**src/rtl/calc_pkg.sv**
```systemverilog
// Shared definitions for the recombine datapath: default operand width,
// FSM state encoding and divide-by-zero status codes.
package calc_pkg;

  localparam int WIDTH_DEF = 16;

  typedef enum logic [1:0] {
    IDLE = 2'd0,
    MUL  = 2'd1,
    HOLD = 2'd2
  } state_t;

  localparam logic [1:0] DZ_OK   = 2'b00;
  localparam logic [1:0] DZ_ZERO = 2'b01;

endpackage

```
**src/rtl/mod_recombine.sv**
```systemverilog
// Rebuilds a dividend as divisor*quotient + remainder with a serial shift-add multiplier.
// Optional remainder range flag enabled by defining MOD_RECOMBINE_RANGE_CHECK_EN.
module mod_recombine
  import calc_pkg::*;
#(
  parameter int WIDTH = WIDTH_DEF
) (
  input  logic               clk,
  input  logic               rst,
  input  logic               in_valid,
  output logic               in_ready,
  input  logic [WIDTH-1:0]   divisor,
  input  logic [WIDTH-1:0]   quotient,
  input  logic [WIDTH-1:0]   remainder,
  output logic               out_valid,
  input  logic               out_ready,
  output logic [2*WIDTH-1:0] result,
  output logic [1:0]         divZero,
  output logic               range_err
);

  localparam int CW = $clog2(WIDTH + 1);

  state_t             r_state;
  state_t             w_next;
  logic [CW-1:0]      r_cnt;
  logic [2*WIDTH-1:0] r_acc;
  logic [2*WIDTH-1:0] r_mcand;
  logic [WIDTH-1:0]   r_mplier;
  logic [2*WIDTH-1:0] r_result;
  logic               r_out_valid;
  logic [1:0]         r_dz;
  logic               w_capture;
  logic               w_done;

  assign w_capture = in_valid && in_ready;
  assign w_done    = (r_cnt == CW'(WIDTH));

  always_ff @(posedge clk or posedge rst) begin
    if (rst) r_state <= IDLE;
    else     r_state <= w_next;
  end

  always_comb begin
    w_next = r_state;
    case (r_state)
      IDLE:    if (w_capture) w_next = MUL;
      MUL:     if (w_done)    w_next = HOLD;
      HOLD:    if (out_ready) w_next = IDLE;
      default: w_next = IDLE;
    endcase
  end

  always_comb begin
    in_ready = (r_state == IDLE);
  end

  // Capture stage: seed accumulator with the remainder, then one partial product per cycle.
  // The extra MUL cycle after the last step transfers the sum into the result register.
  always_ff @(posedge clk or posedge rst) begin
    if (rst) begin
      r_cnt       <= '0;
      r_acc       <= '0;
      r_mcand     <= '0;
      r_mplier    <= '0;
      r_result    <= '0;
      r_out_valid <= 1'b0;
      r_dz        <= DZ_OK;
    end else begin
      case (r_state)
        IDLE: begin
          if (w_capture) begin
            r_acc    <= {{WIDTH{1'b0}}, remainder};
            r_mcand  <= {{WIDTH{1'b0}}, divisor};
            r_mplier <= quotient;
            r_cnt    <= '0;
            r_dz     <= (divisor == '0) ? DZ_ZERO : DZ_OK;
          end
        end
        MUL: begin
          if (!w_done) begin
            if (r_mplier[0]) r_acc <= r_acc + r_mcand;
            r_mcand  <= r_mcand << 1;
            r_mplier <= r_mplier >> 1;
            r_cnt    <= r_cnt + 1'b1;
          end else begin
            r_result    <= r_acc;
            r_out_valid <= 1'b1;
          end
        end
        HOLD: begin
          if (out_ready) r_out_valid <= 1'b0;
        end
        default: r_out_valid <= 1'b0;
      endcase
    end
  end

  assign result    = r_result;
  assign out_valid = r_out_valid;
  assign divZero   = r_dz;

`ifdef MOD_RECOMBINE_RANGE_CHECK_EN
  logic r_range_err;

  always_ff @(posedge clk or posedge rst) begin
    if (rst)            r_range_err <= 1'b0;
    else if (w_capture) r_range_err <= (divisor != '0) && (remainder >= divisor);
  end

  assign range_err = r_range_err;
`else
  assign range_err = 1'b0;
`endif

endmodule

```
**config.mk**
```make
export PLATFORM = asap7
export DESIGN_NAME = mod_recombine
export DESIGN_NICKNAME = d
export VERILOG_FILES = /design/src/rtl/calc_pkg.sv /design/src/rtl/mod_recombine.sv
export SDC_FILE = /design/constraint.sdc
export NUM_CORES = 1
export LEC_CHECK = 0
export BUFFER_PORTS_ARGS = -buffer_cell BUFx4_ASAP7_75t_R
export CAP_MARGIN = 20
export CORE_MARGIN = 3
export CORE_UTILIZATION = 49
export CORNER = TC
export CTS_CLUSTER_SIZE = 30
export DETAILED_ROUTE_END_ITERATION = 10
export GPL_TIMING_DRIVEN = 0
export PLACE_DENSITY = 0.79
export SLEW_MARGIN = 5
export SYNTH_ARGS = -nofsm -noshare
export SYNTH_HDL_FRONTEND = slang
export SYNTH_SLANG_ARGS = --single-unit
```
**constraint.sdc**
```tcl
# times in ps, capacitances in fF
create_clock -name clk -period 490 [get_ports clk]
set_input_delay 147 -clock clk [delete_from_list [all_inputs] [get_ports clk]]
set_output_delay 147 -clock clk [all_outputs]
set_load 2 [all_outputs]
```
* Word-level counts from Yosys, hierarchy flattened
Cells that the tools add are included.
Storage, ports and cells: output and inout bits 37, bits of input ports 52, register bits after elaboration 122
Cells by class: muxes and demuxes 21, eq/ne operators 8, add/sub/neg operators 2, reductions and logical operators 10, bitwise logic cells 1
Operators by type and width (count):
- $mux 32 | 5
- $pmux 32 s2 | 2
- $add 32x32->32 | 1
- $mux 16 | 2
- $pmux 16 s2 | 1
- $logic_not 16->1 | 1
- $mux 5 | 2
- $pmux 5 s2 | 1
- $reduce_and 3->1 | 3
- $ne 2x2->1 const B | 4
- $mux 2 | 3
- $pmux 2 s3 | 1
- $add 5x1->5 const B | 1
- $eq 5x5->1 const B | 1
- $reduce_and 2->1 | 2
- $reduce_and 4->1 | 1
- $mux 1 | 3
- $pmux 1 s3 | 1
- $eq 2x1->1 const B | 1
- $eq 2x2->1 const B | 1
- $logic_not 2->1 | 1
- $ne 2x1->1 const B | 1
- $reduce_bool 2->1 | 1
- $logic_and 1x1->1 | 1
- $not 1->1 | 1

* Longest topological paths before layout
word-level depth 4, mapped depth 10, depth with buffers taken out 10

* Least setup slack after synthesis
No wires, ideal clock.
path type register -> register, start register r_acc[0], end register r_acc[22], setup slack 97.7 ps, path buffers 0, library setup time 19.0 ps, data arrival time 373.3 ps, stages on the path, launching flop included 11, cells stage by stage DFFASRHQNx1 > NOR2x1 > FAx1 > MAJx2 > OA211x2 > OR4x1 > AO21x1 > OA211x2 > XOR2x2 > AND3x1 > AO21x1
On the way: longest elaborated chain between the ends 4
RTL lines:
- from (decl) | RTL line mod_recombine.sv:27 | logic [2*WIDTH-1:0] r_acc;
- from (signal assigned) | RTL line mod_recombine.sv:73 | r_acc <= {{WIDTH{1'b0}}, remainder};
- from (signal assigned) | RTL line mod_recombine.sv:82 | if (r_mplier[0]) r_acc <= r_acc + r_mcand;
- $add 32x32->32 | RTL line mod_recombine.sv:82
- $mux 32 | RTL line mod_recombine.sv:82
- $mux 32 | RTL line mod_recombine.sv:81 | if (!w_done) begin
- $pmux 32 s2 | RTL line mod_recombine.sv:70 | case (r_state)
Every way passes these cells. The select of a mux whose other input is x is not followed. A chain may end at the register's enable or synchronous reset.

* Worst setup path after layout
start register r_mcand[0], end register r_acc[22]
On the way: longest elaborated chain between the ends 4
RTL lines:
- from (decl) | RTL line mod_recombine.sv:28 | logic [2*WIDTH-1:0] r_mcand;
- from (signal assigned) | RTL line mod_recombine.sv:74 | r_mcand <= {{WIDTH{1'b0}}, divisor};
- from (signal assigned) | RTL line mod_recombine.sv:83 | r_mcand <= r_mcand << 1;
- $add 32x32->32 | RTL line mod_recombine.sv:82
- $mux 32 | RTL line mod_recombine.sv:82
- $mux 32 | RTL line mod_recombine.sv:81
- $pmux 32 s2 | RTL line mod_recombine.sv:70
Every way passes these cells. The select of a mux whose other input is x is not followed.

==> key figures <==
Outcome
  • Status: finished clean

Global routing
  • Global router's overall resource usage: between 7 and 8%
  • Largest net degree at the start of global routing: 43
  • Grt total ovfl: 0
  • First-pass GRT wire length: 4563 µm
  • Vias in the first global route: between 8000 and 9000

Yosys
  • Count leader, synth: DFFASRHQNx1
  • Post-synth top flop: DFFASRHQNx1
  • Mean Syn Cell Area: ~0.14 µm²
  • Commonest cells post-synth: DFFASRHQNx1, NAND2x1, INVx1, BUFx2, OA21x2
  • Synth top area share: a little over a third
  • Sequential area share after synthesis: a little over a third
  • Cell area after synthesis: 125.8 µm²
  • Syn Inst Count: 904
  • Post-synth top area cell: DFFASRHQNx1
  • Synth warn: 1
  • Synthesis-stage register bit count: approximately 120
  • Area contributors post-synth: DFFASRHQNx1, NAND2x1, XOR2x2, OA21x2, AOI21x1
  • Count of cell types in the netlist: between 40 and 50
  • Async set or reset register ratio after synthesis: 100.0%

Layout
  • Layout cell share with drive strength beyond 1: 38.43%
  • Area grow syn2layout: 19.07%
  • N_diodes: 0
  • Layout Nets: ~1200

Floorplan
  • Core ar.: roughly 250 µm²
  • Die area: between 400 and 500 µm²
  • Die X: ~22 µm
  • Total I/O pin count: about 90
  • Chip Height: ~22 µm
  • Initial Util: around half
  • Cell Rows: between 50 and 60

STA
  • Tmin final: around 430 ps
  • Setup ws final: approximately 59 ps
  • Final setup vio count: 0
  • Slew of the pin with the lowest slew margin: 110.0 ps
  • Max-slew violation count: 0
  • Setup TNS: 0 ps
  • Final hold slack: approximately 57 ps
  • RSZ-0062 raised after global routing: no
  • Setup Skew: about 6 ps
  • Maximum clock rate: roughly 2300 MHz
  • Final Cycle Share: 88.06%
  • Final Hold Viols: 0
  • Relative slew slack: between 60 and 70%

Clock network
  • CTS tree: done
  • Max clock buf depth: 2
  • Setup bufs post-CTS: 0
  • Clock root buffer: BUFx4
  • TritonCTS buffer count: 17
  • PostCTS Resize Cnt: 0
  • Hold Buf Count CTS: 0
  • Htree depth: 4
  • # clock sinks: approximately 120
  • Worst-path clk slew: 17 ps
  • Latest clock arrival within the worst-skew pair: between 80 and 90 ps

Setup path
  • Critical path's slowest cell: DFFASRHQNx1
  • Crit path buf inv count: 0
  • Critical path class: register to register
  • Worst Path Arrival: between 400 and 500 ps
  • Crit path largest cell delay: 84 ps
  • Crit path max-delay family: compound AO/OA/AOI/OAI gates
  • Setup crit end kind: register
  • Worst setup SP type: register
  • Cell Chain, Critical Path: NOR2x1 -> FAx1 -> MAJx2 -> OA211x2 -> OR4x1 -> AO21x1 -> OA211x2 -> XOR2x2 -> AND3x1 -> AO21x1
  • Worst-path maximum fanout: 6
  • Req. time, crit path: roughly 550 ps

Placement
  • IO Port Bufs: 86
  • Worst slack at placement: around 27 ps
  • Placer Congestion: 0.5809
  • DP Wirelength: around 2400 µm

Power
  • Worst VDD drop: 7.249 mV
  • Power per Cell Area: roughly 19000 nW/µm²
  • Leakage: about 110 nW

Detailed routing
  • Via count: between 9000 and 10000
  • Antenna-violating nets left: 0
  • Wire length per cell: roughly 2.4 µm
  • DRT Pass-1 Iters: 4
  • WL final: 3039 µm
  • DRC violations left: 0
  • DR iter-0 viols: roughly 300
  • Routed vias/inst: approximately 7.4

Worst hold path
  • Hold/Removal Path Class: register to register

Flow run
  • Max_cap viols: 0
-- power by group --
part | leakage, nW | switching [mW] | internal, mW
Sequential | 20.8 | 0.104 | 0.500
Combinational | 78.6 | 1.02 | 0.926
Clock | 7.09 | 0.146 | 0.169
-- logic make-up after synthesis --
group | after synthesis | synth area share [%]
adder cells (fa/ha/maj) | 23 | 2.458
XOR/XNOR | 56 | 7.153
AO/OA/AOI/OAI | 282 | 26.85
buffers and inverters | 149 | 7.164
other | 2 | 0.06956
AND/OR/NAND/NOR | 271 | 19.84
flip-flops | 121 | 36.47
-- registers in the layout (all words and copies together), names as in the netlist --
register,cells
r_mplier,16
r_cnt,5
r_acc,32
r_mcand,32
result,32
out_valid,1
divZero,1
r_state,2
-- routing by layer --
layer	up-vias	wire length, µm	track usage, %
M7	-	0	0
M3	588	1422	14.29
M5	0	101	2.119
M4	70	394	3.109
M2	5272	1121	16.81
M1	3454	-	-
M6	0	0	0
-- through the flow --
step                      utilization (%)  area (µm²)  std cells  power, mW
after floorplan                         -       131.1       1025      2.256
after global placement              57.22       143.2       1227      2.517
after detailed placement            57.58       144.1       1229      2.543
after CTS                           59.83       149.8       1261      2.859
after global routing                59.83       149.8       1261      2.961
final                               59.83       149.8       1261      2.864
-- final timing paths --
kind | end | from | cells after the start | slack (ps)
worst max-delay path | r_acc[22] | r_mcand[0] | 10 | 59
worst min register to register | r_mplier[1] | r_mplier[1] | 1 | 57
worst max register to register | r_acc[22] | r_mcand[0] | 10 | 59
min in group asynchronous | result[3] | rst | 2 | 82
worst min-delay path | r_mplier[1] | r_mplier[1] | 1 | 57
max in group asynchronous | r_cnt[1] | rst | 4 | 262
-- worst register-to-register path, delay by kind of cell, from the launching register on --
family          cells  stage delay, ps
simple gates        3              93
flops               1              84
compound gates      4             129
fa+ha+maj           2              68
xor+xnor            1              38
-- layout by cell type (no fill, tap or decap), types with 11 or more instances in the layout --
cell type / count
MAJx2: 22
OA21x2: 51
NOR2x1: 32
OR2x2: 32
BUFx3: 15
DFFASRHQNx1: 121
OR3x1: 25
AND3x1: 19
XNOR2x2: 18
AND4x1: 11
AOI22x1: 11
NAND2x1: 95
TIEHIx1: 121
INVx1: 75
OAI21x1: 31
AO21x1: 49
OA211x2: 41
XOR2x2: 37
AOI21x1: 41
BUFx4: 87
BUFx2: 57
OR4x1: 11
OAI22x1: 19
AND2x2: 29
BUFx10: 17
-- area by class of cell --
class	count	area (µm²)
timing repair buffer	88	9.652
multi-input combinational	632	70.80
buffer	73	5.686
inverter	76	3.368
fill	1320	100.6
tap	116	3.383
tie	123	5.380
clock buffer	19	3.645
clock inverter	13	1.968
sequential	121	45.87
Power figures use the tool's default switching activity.
